`config.mk`:
```
export PLATFORM = asap7
export DESIGN_NAME = control_fsm
export DESIGN_NICKNAME = d
export VERILOG_FILES = /design/src/rtl/control_fsm.sv
export SDC_FILE = /design/constraint.sdc
export NUM_CORES = 1
export LEC_CHECK = 0
export ABC_CLOCK_PERIOD_IN_PS = 170
export BUFFER_PORTS_ARGS = -buffer_cell BUFx2_ASAP7_75t_R
export CAP_MARGIN = 0
export CORE_AREA = 1 1 6.1 6.3
export CORNER = BC
export DETAILED_ROUTE_END_ITERATION = 6
export DIE_AREA = 0 0 7.1 7.3
export PLACE_DENSITY = 0.78
export SKIP_CTS_REPAIR_TIMING = 1
export SYNTH_ARGS = -nofsm -noshare
export SYNTH_HDL_FRONTEND = slang
export SYNTH_SLANG_ARGS = --single-unit
```
`constraint.sdc`:
```
# times in ps, capacitances in fF
create_clock -name clk -period 170 [get_ports clk]
set_input_delay 25.5 -clock clk [delete_from_list [all_inputs] [get_ports clk]]
set_output_delay 25.5 -clock clk [all_outputs]
set_load 5 [all_outputs]
```
`src/rtl/control_fsm.sv`:
```
// -----------------------------------------------------------------------------
// control_fsm
// Multicycle RV32I control unit for datapath_main. Moore FSM that steps each
// instruction through FETCH / DECODE / EXECUTE / MEM / WB and drives every
// datapath enable and mux select. One instruction in flight at a time.
//
// Optional feature macro: CTRL_HALT_ON_ILLEGAL_EN
//   defined   : an illegal opcode parks the FSM in a terminal HALT state
//               (halt = 1, all enables 0) until rst is asserted.
//   undefined : an illegal opcode is a NOP, FETCH resumes the next cycle and
//               halt is tied 0.
//
// Ports
//   clk            in   1        system clock, rising edge
//   rst            in   1        asynchronous active-high reset
//   opcode         in   7        inst[6:0]
//   funct3         in   3        inst[14:12]
//   funct7         in   7        inst[31:25] (only bit 5 is meaningful here)
//   zero_flag      in   1        ALU result == 0
//   alu_lt         in   1        ALU less-than
//   adr_src        out  1        0 = PC, 1 = out_bus
//   pc_write       out  1        PC load enable
//   ir_write       out  1        IR / old-PC load enable
//   mem_write      out  1        memory write enable
//   reg_write      out  1        register-file write enable
//   output_en      out  1        output buffer enable (tracks reg_write)
//   out_mux_sel    out  3        0 alu_reg, 1 alu_out, 2 data_reg
//   imm_sel        out  3        0 I, 1 S, 2 B, 3 U, 4 J
//   alu_src_a_sel  out  2        0 old PC, 1 PC, 2 A reg
//   alu_src_b_sel  out  2        0 B reg, 1 imm, 2 const 4
//   alu_ctrl       out  4        ALU operation code
//   halt           out  1        core halted
//   dbg_state      out  STATE_W  current state encoding
//
// State table
//   state    | meaning
//   FETCH    | read IR at PC, PC <= PC + 4
//   DECODE   | alu_reg <= old PC + imm (branch/JAL target), dispatch
//   MEMADR   | effective address = A + imm
//   MEMRD    | read memory at computed address
//   MEMWB    | write loaded data to rd
//   MEMWR    | write B to memory at computed address
//   EXECR    | register-register ALU op
//   EXECI    | register-immediate ALU op
//   ALUWB    | write ALU result register to rd
//   BRANCH   | compare A/B, load PC with target if taken
//   JAL      | PC <= target, compute link old PC + 4
//   JALR1    | compute A + imm target
//   JALR2    | PC <= target, compute link old PC + 4
//   LUI      | pass U immediate
//   AUIPC    | old PC + U immediate
//   ILLEGAL  | unrecognised opcode
//   HALT     | terminal halt (feature build only)
// -----------------------------------------------------------------------------
module control_fsm #(
    parameter int STATE_W = 5
) (
    input  logic               clk,
    input  logic               rst,
    input  logic [6:0]         opcode,
    input  logic [2:0]         funct3,
    input  logic [6:0]         funct7,
    input  logic               zero_flag,
    input  logic               alu_lt,
    output logic               adr_src,
    output logic               pc_write,
    output logic               ir_write,
    output logic               mem_write,
    output logic               reg_write,
    output logic               output_en,
    output logic [2:0]         out_mux_sel,
    output logic [2:0]         imm_sel,
    output logic [1:0]         alu_src_a_sel,
    output logic [1:0]         alu_src_b_sel,
    output logic [3:0]         alu_ctrl,
    output logic               halt,
    output logic [STATE_W-1:0] dbg_state
);

    localparam logic [STATE_W-1:0] S_FETCH   = STATE_W'(0);
    localparam logic [STATE_W-1:0] S_DECODE  = STATE_W'(1);
    localparam logic [STATE_W-1:0] S_MEMADR  = STATE_W'(2);
    localparam logic [STATE_W-1:0] S_MEMRD   = STATE_W'(3);
    localparam logic [STATE_W-1:0] S_MEMWB   = STATE_W'(4);
    localparam logic [STATE_W-1:0] S_MEMWR   = STATE_W'(5);
    localparam logic [STATE_W-1:0] S_EXECR   = STATE_W'(6);
    localparam logic [STATE_W-1:0] S_EXECI   = STATE_W'(7);
    localparam logic [STATE_W-1:0] S_ALUWB   = STATE_W'(8);
    localparam logic [STATE_W-1:0] S_BRANCH  = STATE_W'(9);
    localparam logic [STATE_W-1:0] S_JAL     = STATE_W'(10);
    localparam logic [STATE_W-1:0] S_JALR1   = STATE_W'(11);
    localparam logic [STATE_W-1:0] S_JALR2   = STATE_W'(12);
    localparam logic [STATE_W-1:0] S_LUI     = STATE_W'(13);
    localparam logic [STATE_W-1:0] S_AUIPC   = STATE_W'(14);
    localparam logic [STATE_W-1:0] S_ILLEGAL = STATE_W'(15);
    localparam logic [STATE_W-1:0] S_HALT    = STATE_W'(16);

    localparam logic [6:0] OP_LOAD   = 7'b0000011;
    localparam logic [6:0] OP_STORE  = 7'b0100011;
    localparam logic [6:0] OP_OP     = 7'b0110011;
    localparam logic [6:0] OP_IMM    = 7'b0010011;
    localparam logic [6:0] OP_BRANCH = 7'b1100011;
    localparam logic [6:0] OP_JAL    = 7'b1101111;
    localparam logic [6:0] OP_JALR   = 7'b1100111;
    localparam logic [6:0] OP_LUI    = 7'b0110111;
    localparam logic [6:0] OP_AUIPC  = 7'b0010111;

    localparam logic [3:0] ALU_ADD   = 4'h0;
    localparam logic [3:0] ALU_SUB   = 4'h1;
    localparam logic [3:0] ALU_AND   = 4'h2;
    localparam logic [3:0] ALU_OR    = 4'h3;
    localparam logic [3:0] ALU_XOR   = 4'h4;
    localparam logic [3:0] ALU_SLL   = 4'h5;
    localparam logic [3:0] ALU_SRL   = 4'h6;
    localparam logic [3:0] ALU_SRA   = 4'h7;
    localparam logic [3:0] ALU_SLT   = 4'h8;
    localparam logic [3:0] ALU_SLTU  = 4'h9;
    localparam logic [3:0] ALU_PASSB = 4'hA;

    localparam logic [2:0] IMM_I = 3'd0;
    localparam logic [2:0] IMM_S = 3'd1;
    localparam logic [2:0] IMM_B = 3'd2;
    localparam logic [2:0] IMM_U = 3'd3;
    localparam logic [2:0] IMM_J = 3'd4;

    localparam logic [1:0] SRCA_OLDPC = 2'd0;
    localparam logic [1:0] SRCA_PC    = 2'd1;
    localparam logic [1:0] SRCA_AREG  = 2'd2;
    localparam logic [1:0] SRCB_BREG  = 2'd0;
    localparam logic [1:0] SRCB_IMM   = 2'd1;
    localparam logic [1:0] SRCB_FOUR  = 2'd2;

    localparam logic [2:0] OUT_ALUREG = 3'd0;
    localparam logic [2:0] OUT_ALUOUT = 3'd1;
    localparam logic [2:0] OUT_DATA   = 3'd2;

    logic [STATE_W-1:0] r_state;
    logic [STATE_W-1:0] w_next_state;
    logic [3:0]         w_alu_r;
    logic [3:0]         w_alu_i;
    logic [3:0]         w_alu_br;
    logic               w_br_taken;
    logic [2:0]         w_imm_sel;
    logic               w_unused_funct7;

    // Only funct7[5] selects SUB/SRA; the other bits carry no control meaning.
    assign w_unused_funct7 = &{1'b0, funct7[6], funct7[4:0]};

    // funct3 -> ALU op; alt selects SUB over ADD and SRA over SRL.
    function automatic logic [3:0] alu_decode(input logic [2:0] f3, input logic alt);
        logic [3:0] op;
        case (f3)
            3'b000:  op = alt ? ALU_SUB : ALU_ADD;
            3'b001:  op = ALU_SLL;
            3'b010:  op = ALU_SLT;
            3'b011:  op = ALU_SLTU;
            3'b100:  op = ALU_XOR;
            3'b101:  op = alt ? ALU_SRA : ALU_SRL;
            3'b110:  op = ALU_OR;
            default: op = ALU_AND;
        endcase
        return op;
    endfunction

    assign w_alu_r = alu_decode(funct3, funct7[5]);
    // Immediate forms carry imm[11:5] in funct7, so bit 5 is an alt flag only for SRAI.
    assign w_alu_i = alu_decode(funct3, (funct3 == 3'b101) && funct7[5]);

    always_comb begin
        w_alu_br = ALU_SUB;
        case (funct3[2:1])
            2'b10:   w_alu_br = ALU_SLT;
            2'b11:   w_alu_br = ALU_SLTU;
            default: w_alu_br = ALU_SUB;
        endcase
    end

    // funct3 010/011 are not branches and are never taken.
    always_comb begin
        w_br_taken = 1'b0;
        case (funct3)
            3'b000:  w_br_taken = zero_flag;
            3'b001:  w_br_taken = !zero_flag;
            3'b100:  w_br_taken = alu_lt;
            3'b101:  w_br_taken = !alu_lt;
            3'b110:  w_br_taken = alu_lt;
            3'b111:  w_br_taken = !alu_lt;
            default: w_br_taken = 1'b0;
        endcase
    end

    always_comb begin
        w_imm_sel = IMM_I;
        case (opcode)
            OP_STORE:        w_imm_sel = IMM_S;
            OP_BRANCH:       w_imm_sel = IMM_B;
            OP_LUI, OP_AUIPC: w_imm_sel = IMM_U;
            OP_JAL:          w_imm_sel = IMM_J;
            default:         w_imm_sel = IMM_I;
        endcase
    end

    // State register.
    always_ff @(posedge clk or posedge rst) begin
        if (rst) begin
            r_state <= S_FETCH;
        end else begin
            r_state <= w_next_state;
        end
    end

    // Next-state logic.
    always_comb begin
        w_next_state = S_FETCH;
        case (r_state)
            S_FETCH:  w_next_state = S_DECODE;
            S_DECODE: begin
                case (opcode)
                    OP_LOAD, OP_STORE: w_next_state = S_MEMADR;
                    OP_OP:             w_next_state = S_EXECR;
                    OP_IMM:            w_next_state = S_EXECI;
                    OP_BRANCH:         w_next_state = S_BRANCH;
                    OP_JAL:            w_next_state = S_JAL;
                    OP_JALR:           w_next_state = S_JALR1;
                    OP_LUI:            w_next_state = S_LUI;
                    OP_AUIPC:          w_next_state = S_AUIPC;
                    default:           w_next_state = S_ILLEGAL;
                endcase
            end
            S_MEMADR: w_next_state = (opcode == OP_STORE) ? S_MEMWR : S_MEMRD;
            S_MEMRD:  w_next_state = S_MEMWB;
            S_MEMWB:  w_next_state = S_FETCH;
            S_MEMWR:  w_next_state = S_FETCH;
            S_EXECR:  w_next_state = S_ALUWB;
            S_EXECI:  w_next_state = S_ALUWB;
            S_ALUWB:  w_next_state = S_FETCH;
            S_BRANCH: w_next_state = S_FETCH;
            S_JAL:    w_next_state = S_ALUWB;
            S_JALR1:  w_next_state = S_JALR2;
            S_JALR2:  w_next_state = S_ALUWB;
            S_LUI:    w_next_state = S_ALUWB;
            S_AUIPC:  w_next_state = S_ALUWB;
`ifdef CTRL_HALT_ON_ILLEGAL_EN
            S_ILLEGAL: w_next_state = S_HALT;
            S_HALT:    w_next_state = S_HALT;
`else
            S_ILLEGAL: w_next_state = S_FETCH;
            S_HALT:    w_next_state = S_FETCH;
`endif
            default:  w_next_state = S_FETCH;
        endcase
    end

    // Output decode. rst forces everything to 0 so that an instruction
    // aborted by reset cannot complete a write while rst is high, and so the
    // FETCH state held during reset does not load PC/IR.
    always_comb begin
        adr_src       = 1'b0;
        pc_write      = 1'b0;
        ir_write      = 1'b0;
        mem_write     = 1'b0;
        reg_write     = 1'b0;
        out_mux_sel   = OUT_ALUREG;
        imm_sel       = IMM_I;
        alu_src_a_sel = SRCA_OLDPC;
        alu_src_b_sel = SRCB_BREG;
        alu_ctrl      = ALU_ADD;
        halt          = 1'b0;
        if (!rst) begin
            imm_sel = w_imm_sel;
            case (r_state)
                S_FETCH: begin
                    ir_write      = 1'b1;
                    pc_write      = 1'b1;
                    alu_src_a_sel = SRCA_PC;
                    alu_src_b_sel = SRCB_FOUR;
                    out_mux_sel   = OUT_ALUOUT;
                end
                S_DECODE: begin
                    alu_src_a_sel = SRCA_OLDPC;
                    alu_src_b_sel = SRCB_IMM;
                end
                S_MEMADR, S_JALR1: begin
                    alu_src_a_sel = SRCA_AREG;
                    alu_src_b_sel = SRCB_IMM;
                end
                S_MEMRD: begin
                    adr_src = 1'b1;
                end
                S_MEMWB: begin
                    out_mux_sel = OUT_DATA;
                    reg_write   = 1'b1;
                end
                S_MEMWR: begin
                    adr_src   = 1'b1;
                    mem_write = 1'b1;
                end
                S_EXECR: begin
                    alu_src_a_sel = SRCA_AREG;
                    alu_src_b_sel = SRCB_BREG;
                    alu_ctrl      = w_alu_r;
                end
                S_EXECI: begin
                    alu_src_a_sel = SRCA_AREG;
                    alu_src_b_sel = SRCB_IMM;
                    alu_ctrl      = w_alu_i;
                end
                S_ALUWB: begin
                    reg_write = 1'b1;
                end
                S_BRANCH: begin
                    alu_src_a_sel = SRCA_AREG;
                    alu_src_b_sel = SRCB_BREG;
                    alu_ctrl      = w_alu_br;
                    pc_write      = w_br_taken;
                end
                S_JAL, S_JALR2: begin
                    // PC takes the target held in alu_reg while the ALU
                    // forms the link value for the following ALUWB.
                    pc_write      = 1'b1;
                    alu_src_a_sel = SRCA_OLDPC;
                    alu_src_b_sel = SRCB_FOUR;
                end
                S_LUI: begin
                    alu_src_b_sel = SRCB_IMM;
                    alu_ctrl      = ALU_PASSB;
                end
                S_AUIPC: begin
                    alu_src_a_sel = SRCA_OLDPC;
                    alu_src_b_sel = SRCB_IMM;
                end
`ifdef CTRL_HALT_ON_ILLEGAL_EN
                S_HALT: begin
                    halt = 1'b1;
                end
`endif
                default: begin
                end
            endcase
        end
    end

    assign output_en = reg_write;
    assign dbg_state = r_state;

endmodule
```
Word-level counts from Yosys, hierarchy flattened
Cells that the tools add are included.
{ "word_totals": {"mem_bits_rw": 0, "in_bits": 21, "mem_count": 0, "latch_bits": 0, "regBits": 5, "mem_bits_ro": 0} }
{ "op_classes": {"reduce_logical": 15, "div": 0, "addsub": 0, "muxes": 31, "bitwise_logic": 0, "order_cmp": 0, "mul": 0, "n_eq_ne": 32, "shift": 0} }
{ "op_table": {"columns": ["op", "n"], "rows": [
  ["4-bit case mux with 7 select lines", 2],
  ["5-bit by 4-bit equality test with 1-bit output (second input constant)", 7],
  ["4-bit case mux with 8 select lines", 1],
  ["4-bit case mux with 6 select lines", 1],
  ["7-bit by 6-bit equality test with 1-bit output (second input constant)", 3],
  ["7-bit equality test (second input constant)", 3],
  ["5-bit by 3-bit equality test with 1-bit output (second input constant)", 4],
  ["4-bit case mux with 4 select lines", 1],
  ["7-bit by 5-bit equality test with 1-bit output (second input constant)", 2],
  ["1-bit 2-to-1 mux", 13],
  ["3-bit equality test (second input constant)", 4],
  ["2-bit case mux with 2 select lines", 3],
  ["3-bit case mux with 4 select lines", 1],
  ["2-bit OR reduction", 6],
  ["6-bit OR reduction", 2],
  ["5-bit by 2-bit equality test with 1-bit output (second input constant)", 2],
  ["4-bit case mux with 2 select lines", 1],
  ["7-bit by 2-bit equality test with 1-bit output (second input constant)", 1],
  ["3-bit by 2-bit equality test with 1-bit output (second input constant)", 2],
  ["2-bit 2-to-1 mux", 3],
  ["3-bit 2-to-1 mux", 2],
  ["5-bit by 1-bit equality test with 1-bit output (second input constant)", 1],
  ["5-bit logical NOT", 1],
  ["5-bit OR reduction", 1],
  ["other kinds (9)", 11]
]} }

Longest topological paths before layout
Gate-level depths: netlist (run 1).
{ "logic_depth": {"depth_word": 6, "depth_mapped": 5, "depth_no_buf": 4} }

Worst setup path after synthesis (run 1)
Ideal clock, no wire load.
{ "synth_timing": {"kind": "flip-flop to output port", "startpoint": "register r_state[3] (netlist: dbg_state[3])", "endpoint": "output port pc_write", "slack_ps": -18.8, "t_arrival_ps": 163.3, "required_ps": 144.5, "stages_incl_launch_ff": 6, "path_cell_list": "DFFASRHQNx1 > INVx1 > AND3x1 > OA211x2 > BUFx3 > AO21x1"} }
{ "synth_between": {"elab_chain_cells": 4, "elab_cells_between_ends": 7, "classes_between": "3 x eq/ne; 2 x mux; 2 x reduce/logical"} }
{ "synth_lines": {"columns": ["element", "line", "source"], "rows": [
  ["from (decl)", "137", "logic [STATE_W-1:0] r_state;"],
  ["from (signal assigned)", "208", "r_state <= w_next_state;"],
  ["5-bit by 4-bit equality test with 1-bit output / 5-bit logical NOT (equally long branches)", "271", "case (r_state)"],
  ["3-bit OR reduction (no source line)", null, null],
  ["1-bit case mux with 2 select lines *", "271", null],
  ["1-bit 2-to-1 mux *", "269", "if (!rst) begin"],
  ["to (decl)", "66", "output logic pc_write,"]
]} }
Every way passes the cells marked *; elsewhere a longest branch is shown, timed or not.

Worst setup path after layout (run 1)
{ "layout_timing": {"startpoint": "register r_state[2] (netlist: dbg_state[2])", "endpoint": "output port pc_write"} }
The elaborated chain is that of the path after synthesis.

==> results.cfg, run 1 <==
[power]
pwr-share-clk_pct = 4.6
seqPwrFrac_pct = 9.8
power_frac_comb_pct = 85.5
internal_power_mw = 0.4368
leakage_nw = 12.88
switching_power_mw = 0.3552
powerDensity_nw_per_um2 = 43280
switching_share_pct = 44.85
peakVddDrop_mv = 18.17

[synth]
async_reset_ff_share_pct = 100.0
synth_top_area_cell = DFFASRHQNx1
ys_types = 34
ys_ff_latch = 4
syn_area_um2 = 11.23
synthDominantCellAreaShare_pct = 13.51
ys.warnings.count = 1
synth_area_per_cell_um2 = 0.1080
postSynthCellCount = 104
synth-seq-area-share_pct = 13.51
synth_area_leaders = DFFASRHQNx1 14%, BUFx2 6.5%, AND4x1 6.4%
ys.flop_type = DFFASRHQNx1

[clocking]
cts_root_buf = BUFx2
cts.clk_slew.worst_paths_ps = 7
clk_latency_ps = 25
clock_path_buffers = 2
cts_buffers = 3
clock_sinks = 4
cts_htree_levels = 1
cts_tree = done

[drt]
firstDrtPassIters = 2
wl_per_cell_um = 1.646
drtIter0Drc = 18
wl_um = 321
antenna_left = 0
num_vias = 1192
via_per_inst = 6.113
dr_wl_m3_um = 177
dr_wl_m4_um = 29
drc = 0
wl_m2_um = 94

[global_routing]
grt_pass1_wl_um = 452
grt_usage_pct = 6.691
grt_pass1_vias = 1144
overflow = 0
grt_start_max_net_pins = 14

[sta]
hold_viol = 0
setup_viol = 17
worst_pin_slew_ps = 52.47
drv_slew = 0
min_period_over_period_pct = 121.1
worst_slack_ps = -35.83
finalCriticalPeriod_ps = 205.8
fmaxAchievable_ghz = 4.858
clock_skew_ps = 1.004
slew_headroom_pct = 83.60
rsz0062_at_grt = true

[cells_and_area]
diodes = 0
area_growth_pct = 62.98
largest_register_ffs = 4
final_nets = 180
drive_gt1_share_pct = 65.61
stdcell_area_um2 = 18.30

[worst_setup_path]
crit_start = dbg_state[2]
cp-start-kind = register
setup.worst_path.class = register to output pin
worstReg2RegStart = dbg_state[2]
cp_max_fo = 5
cp_data_arrival_time_ps = 180
crit_path_end_kind = output pin
critPathRequiredTime_ps = 145

[placed_design]
gp_congestion = 0.4790
dp_hpwl_um = 235.4
placed_area_um2 = 15.73
port_buffers = 37
place_ws_ps = -8.116

[run_status]
outcome = finished, violations left
violations = setup timing

[die]
die_x_um = 7.100
io_pins = 47
initial_core_util_pct = 43.58
core_um2 = 25.76
dieArea_um2 = 51.83
dieHeight_um = 7.300
rows = 19

[worst_hold_path]
hold_path.class = primary input to asynchronous set/reset pin

[flow_run]
cap_viol_max_count = 0
-- layout by cell type, fill, tap and decap left out, types with 3 or more instances in the layout --
cell type | synthesis | routed
DFFASRHQNx1 | 4 | 4
INVx1 | 9 | 8
AND5x2 | 0 | 3
AND4x1 | 7 | 6
OA211x2 | 6 | 6
BUFx2 | 10 | 24
TIEHIx1 | 1 | 4
AND3x1 | 6 | 6
OR3x1 | 4 | 4
NOR2x1 | 4 | 4
BUFx3 | 2 | 18
TIELOx1 | 1 | 3
AND2x2 | 7 | 5
INVx2 | 3 | 3
XNOR2x2 | 4 | 4
OA21x2 | 7 | 7
BUFx6f | 0 | 17
-- worst max-delay path: stages (launching register included) --
cell         delay (ps)
DFFASRHQNx1          53
XOR2x1               31
NOR2x1               13
OA211x2              24
AO21x2               20
BUFx6f               14
-- Yosys cell counts (4+ instances only) --
library cell and n:
AND3x1 6, NOR2x1 4, INVx1 9, OA21x2 7
OA211x2 6, BUFx2 10, AND5x1 4, AND4x1 7
DFFASRHQNx1 4, OR3x1 4, AND2x2 7, XNOR2x2 4
-- area by class of cell --
type | instances | area, µm²
repair buffers | 57 | 5.701
tie cells | 7 | 0.3062
inverters | 12 | 0.6124
clock buffers | 3 | 0.2187
flip-flops and latches | 4 | 1.516
well taps | 38 | 1.108
fillers | 137 | 7.465
multi-input cells | 74 | 8.835
-- kinds of logic (layout without fill, tap and decap cells) --
| group | count (synthesis) | in the layout | synth area share, % |
|---|---|---|---|
| other cells | 2 | 7 | 0.7792 |
| simple gates | 44 | 44 | 39.09 |
| xor+xnor | 6 | 6 | 8.701 |
| compound gates | 24 | 24 | 24.81 |
| flops | 4 | 4 | 13.51 |
| buf+inv | 24 | 72 | 13.12 |
-- path summary, 6_finish.rpt --
| path | to | slack [ps] | depth (start not counted) |
|---|---|---|---|
| setup / recovery | pc_write | -36 | 5 |
| hold / removal | dbg_state[3] | 35 | 3 |
| setup reg to reg | dbg_state[2] | -3 | 5 |
| hold reg to reg | dbg_state[0] | 71 | 2 |
| max in group asynchronous | dbg_state[0] | 118 | 3 |
| min in group clk | dbg_state[2] | 38 | 3 |
-- metrics by stage --
stage | total power, mW | TNS, ps | hold slack (ps) | util, % | cells
after floorplan | 0.4895 | -39.51 | 42.32 | - | 109
final | 0.7920 | -352.1 | 34.81 | 71.02 | 195
after global routing | 0.8154 | -419.0 | 35.34 | 71.02 | 195
after CTS | 0.6622 | -356.6 | 30.71 | 61.91 | 189
after detailed placement | 0.6251 | -31.49 | 57.65 | 61.06 | 186
after global placement | 0.6197 | -26.80 | 56.57 | 61.06 | 186
-- power by group through the flow --
stage          clock network (mW)  registers [mW]  logic [mW]
2_1_floorplan                   0          0.0841       0.405
3_3_place_gp                    0          0.0790       0.541
3_5_place_dp                    0          0.0794       0.546
4_1_cts                    0.0368          0.0790       0.546
5_1_grt                    0.0387          0.0790       0.698
6_report                   0.0368          0.0779       0.677
-- routing by layer --
metal  share of wire [%]  vias up  track usage, %
M7                     0        -               0
M6                     0        0               0
M5                   5.6        0           4.014
M4                   9.0       23           1.787
M3                    55       80           14.64
M2                    29      616           12.13
M1                     -      473               -
Power figures use the tool's default switching activity.
==> run 2: changes to the inputs <==
ABC_AREA = 0   (was default)
SETUP_SLACK_MARGIN = 2.0   (was default)
SKIP_LAST_GASP = 1   (was default)
==> run 2 against run 1 <==
The run still ends with setup timing unresolved; global-route usage decreased by 0.21 points; sequential share of layout area increased by 0.28 points; sequential cell count unchanged; critical endpoint unchanged; largest cell class unchanged; largest power group unchanged.
==> results.cfg, run 2 (synthesis results as in run 1) <==
[run_status]
outcome = finished, violations left
violations = setup timing

[worst_setup_path]
critPathRequiredTime_ps = 145
cp_data_arrival_time_ps = 181
cp_max_fo = 5
slowest_delay_ps = 54
cp-start-kind = register
crit_slowest_cell = DFFASRHQNx1
crit_chain = XOR2x1 -> NOR2x1 -> OA211x2 -> AO21x2 -> BUFx6f
setup.worst_path.class = register to output pin
reg2reg_depth = 7
crit_path_end_kind = output pin

[global_routing]
grt_start_max_net_pins = 13
grt_pass1_vias = 1125
overflow = 0
grt_pass1_wl_um = 442
grt_usage_pct = 6.478

[clocking]
cts_htree_levels = 1
cts_tree = done
clock_sinks = 4
clock_path_buffers = 2
cts.clk_slew.worst_paths_ps = 7
cts_root_buf = BUFx2
clk_latency_ps = 25
cts_buffers = 3

[drt]
num_vias = 1173
dr_wl_m4_um = 27
wl_m2_um = 90
dr_wl_m3_um = 151
via_per_inst = 6.015
antenna_left = 0
wl_per_cell_um = 1.487
drc = 0
wl_um = 290
firstDrtPassIters = 2
drtIter0Drc = 27

[die]
dieArea_um2 = 51.83
dieHeight_um = 7.300
io_pins = 47
die_x_um = 7.100
initial_core_util_pct = 43.58
rows = 19
core_um2 = 25.76

[sta]
rsz0062_at_grt = true
worst_slack_ps = -36.41
finalCriticalPeriod_ps = 206.4
fmaxAchievable_ghz = 4.845
clock_skew_ps = 0.7965
hold_viol = 0
setup_viol = 19
drv_slew = 0
min_period_over_period_pct = 121.4
slew_headroom_pct = 86.85
worst_pin_slew_ps = 42.09

[power]
leakage_nw = 12.44
powerDensity_nw_per_um2 = 42720
power.total_mw = 0.7561
peakVddDrop_mv = 16.74

[placed_design]
port_buffers = 37
placed_area_um2 = 15.66
place_ws_ps = -10.34
numPlacedInstances = 185
dp_hpwl_um = 228.5
gp_congestion = 0.4761

[cells_and_area]
area_growth_pct = 57.66
final_cell_mix = 27 x BUFx2, 17 x BUFx3, 16 x BUFx6f
largest_register_ffs = 4
final.fill_count = 148
final_nets = 180
final_common_cell = BUFx2
diodes = 0
drive_gt1_share_pct = 64.97
finalNonFillerCells = 195
stdcell_area_um2 = 17.70

[worst_hold_path]
hold_path.class = primary input to asynchronous set/reset pin

[flow_run]
cap_viol_max_count = 0
[run 2: cell types whose count changed in the layout (fill, tap and decap cells not counted), moves of 2 or more]
cell | previous run | this run
AND2x2 | 5 | 7
AND2x4 | 2 | 0
AND5x1 | 1 | 3
AND5x2 | 3 | 1
BUFx2 | 24 | 27
[run 2: critical path, delay by kind of cell (launching register included)]
kind	cells	cell delay, ps
DFF	1	54
AOI/OAI and AO/OA	2	44
xor gates and xnor gates	1	30
buffers and inverters	1	14
and+or+nand+nor	1	13
[run 2: through the flow]
step                util [%]  TNS, ps  hold WS [ps]
global route           68.70   -480.1         30.03
floorplan                  -   -36.66         42.32
global placement       60.78   -37.27         54.89
CTS                    61.63   -381.1         28.59
finish                 68.70   -394.5         29.83
detailed placement     60.78   -42.65         55.29
[run 2: where the power goes]
group,switching (mW),internal [mW]
logic,0.302,0.338
clock network,0.0134,0.0232
registers,0.0205,0.0594
[run 2: layout make-up]
cell class | instances | area, µm² | area share (%)
Multi-Input combinational cell | 74 | 8.384 | 47.36
Tie cell | 7 | 0.3062 | 1.730
Tap cell | 38 | 1.108 | 6.260
Sequential cell | 4 | 1.516 | 8.567
Clock buffer | 3 | 0.2187 | 1.236
Inverter | 12 | 0.5978 | 3.377
Timing Repair Buffer | 57 | 5.570 | 31.47
[run 2: worst paths after layout]
path	from	end	slack (ps)
min in group clk	opcode[4]	dbg_state[2]	38
max reg2reg	dbg_state[2]	dbg_state[2]	-9
min	rst	dbg_state[3]	30
max	dbg_state[3]	pc_write	-36
max in group asynchronous	rst	dbg_state[0]	124
min reg2reg	dbg_state[0]	dbg_state[0]	74
[run 2: metal layers]
metal	part of all wire, %	vias to the layer above	GRT usage (%)
M1	-	474	-
M5	7.2	0	3.330
M2	31	605	11.71
M7	0	-	0
M3	52	70	14.26
M6	0	0	0
M4	9.3	24	2.193
==> run 3: changes to the inputs <==
ABC_CLOCK_PERIOD_IN_PS = 219   (was 170)
clock period = 219 ps   (was 170 ps; I/O delays follow)
==> run 3 against run 2 <==
Utilization down 9.5 points; largest power group unchanged; final area down 14%; non-clock buffer count shrank 13; the flow now finishes without violations; clock skew is 0.13 ps higher; global-route usage fell by 0.42 points; critical path depth unchanged; clock power decreased by 22%; count of clock-buffer cells in the layout stayed put.
==> results.cfg, run 3 (synthesis results as in run 1) <==
[sta]
slew_headroom_pct = 86.95
worst_pin_slew_ps = 41.76
finalCriticalPeriod_ps = 214.1
fmaxAchievable_ghz = 4.671
clock_skew_ps = 0.9232
hold_viol = 0
rsz0062_at_grt = true
setup_viol = 0
min_period_over_period_pct = 97.76
drv_slew = 0

[worst_hold_path]
hold_path.class = primary input to asynchronous set/reset pin

[drt]
wl_per_cell_um = 1.423
firstDrtPassIters = 2
dr_wl_m3_um = 129
wl_um = 259
num_vias = 1097
drtIter0Drc = 21
dr_wl_m4_um = 22
antenna_left = 0
via_per_inst = 6.027
wl_m2_um = 88
drc = 0

[worst_setup_path]
r2r_setup_slack_ps = 48
cp_max_fo = 5
worstReg2RegStart = dbg_state[0]
reg2reg_depth = 5
cp_data_arrival_time_ps = 181
critPathRequiredTime_ps = 186
crit_end = alu_src_b_sel[0]
cp-start-kind = register
r2r_end = dbg_state[2]
crit_path_end_kind = output pin
setup.worst_path.class = register to output pin
crit_start = dbg_state[3]

[cells_and_area]
register_area_um2 = 1.516
area_growth_pct = 35.97
final.fill_count = 149
multi_input_area_um2 = 8.150
largest_register_ffs = 4
final_cell_mix = 38 x BUFx2, 9 x INVx1, 8 x BUFx3
final_common_cell = BUFx2
final_nets = 167
drive_gt1_share_pct = 57.64
diodes = 0
finish.utilization_pct = 59.25

[clocking]
cts_htree_levels = 1
clk_latency_ps = 25
cts_root_buf = BUFx2
cts_buffers = 3
cts.clk_slew.worst_paths_ps = 7
cts_tree = done
clock_sinks = 4
clock_path_buffers = 2

[placed_design]
port_buffers = 37
gp_congestion = 0.4767
dp_hpwl_um = 216.8

[die]
dieArea_um2 = 51.83
core_um2 = 25.76
initial_core_util_pct = 43.58
rows = 19
die_x_um = 7.100
io_pins = 47
dieHeight_um = 7.300

[global_routing]
grt_usage_pct = 6.061
grt_pass1_wl_um = 413
grt_pass1_vias = 1075
overflow = 0
grt_start_max_net_pins = 14

[run_status]
outcome = complete, no violations

[power]
power.total_mw = 0.4864
leakage_nw = 9.570
peakVddDrop_mv = 15.33
powerDensity_nw_per_um2 = 31870

[flow_run]
cap_viol_max_count = 0
## run 3: changes by cell type in the layout (fill, tap and decap cells not counted), sizes merged
cell | previous run | this run
BUF | 60 | 47
## run 3: critical path: stages, from the launching register on
cell         delay, ps
DFFASRHQNx1         54
XOR2x1              31
XNOR2x2             29
OA21x2              17
NOR2x1               7
BUFx3               17
## run 3: worst min path at each step
stage                      start           end  slack, ps  depth (start not counted)
detailed placement  dbg_state[0]  dbg_state[0]         70                          2
CTS                          rst  dbg_state[3]         43                          3
floorplan                    rst  dbg_state[0]         50                          2
global route           opcode[3]  dbg_state[2]         45                          4
finish                       rst  dbg_state[3]         44                          3
global placement    dbg_state[0]  dbg_state[0]         69                          2
## run 3: final cells by class
cell class | instances | area share, %
Sequential cell | 4 | 9.933
Multi-Input combinational cell | 74 | 53.39
Inverter | 12 | 3.725
Clock buffer | 3 | 1.433
Tap cell | 38 | 7.259
Timing Repair Buffer | 44 | 22.25
Tie cell | 7 | 2.006
## run 3: power breakdown
part | switching, mW | internal (mW) | total (mW)
Clock | 0.0105 | 0.0180 | 0.0285
Sequential | 0.0139 | 0.0461 | 0.0600
Combinational | 0.213 | 0.185 | 0.398
## run 3: stage by stage
stage	instance area (µm²)	worst slack [ps]	setup TNS [ps]	std cells	hold WS (ps)
5_1_grt	15.27	-0.6544	-0.6544	182	45.40
3_5_place_dp	14.87	26.78	0	178	69.70
2_1_floorplan	11.45	22.83	0	109	49.67
3_3_place_gp	14.87	27.95	0	178	69.34
6_report	15.27	4.910	0	182	43.98
4_1_cts	15.09	-1.025	-1.025	181	43.42
## run 3: per-layer routing
metal	up-vias	track usage (%)	part of all wire, %
M4	23	2.031	8.5
M3	74	12.48	50
M7	-	0	0
M2	553	11.90	34
M6	0	0	0
M1	447	-	-
M5	0	3.160	6.9
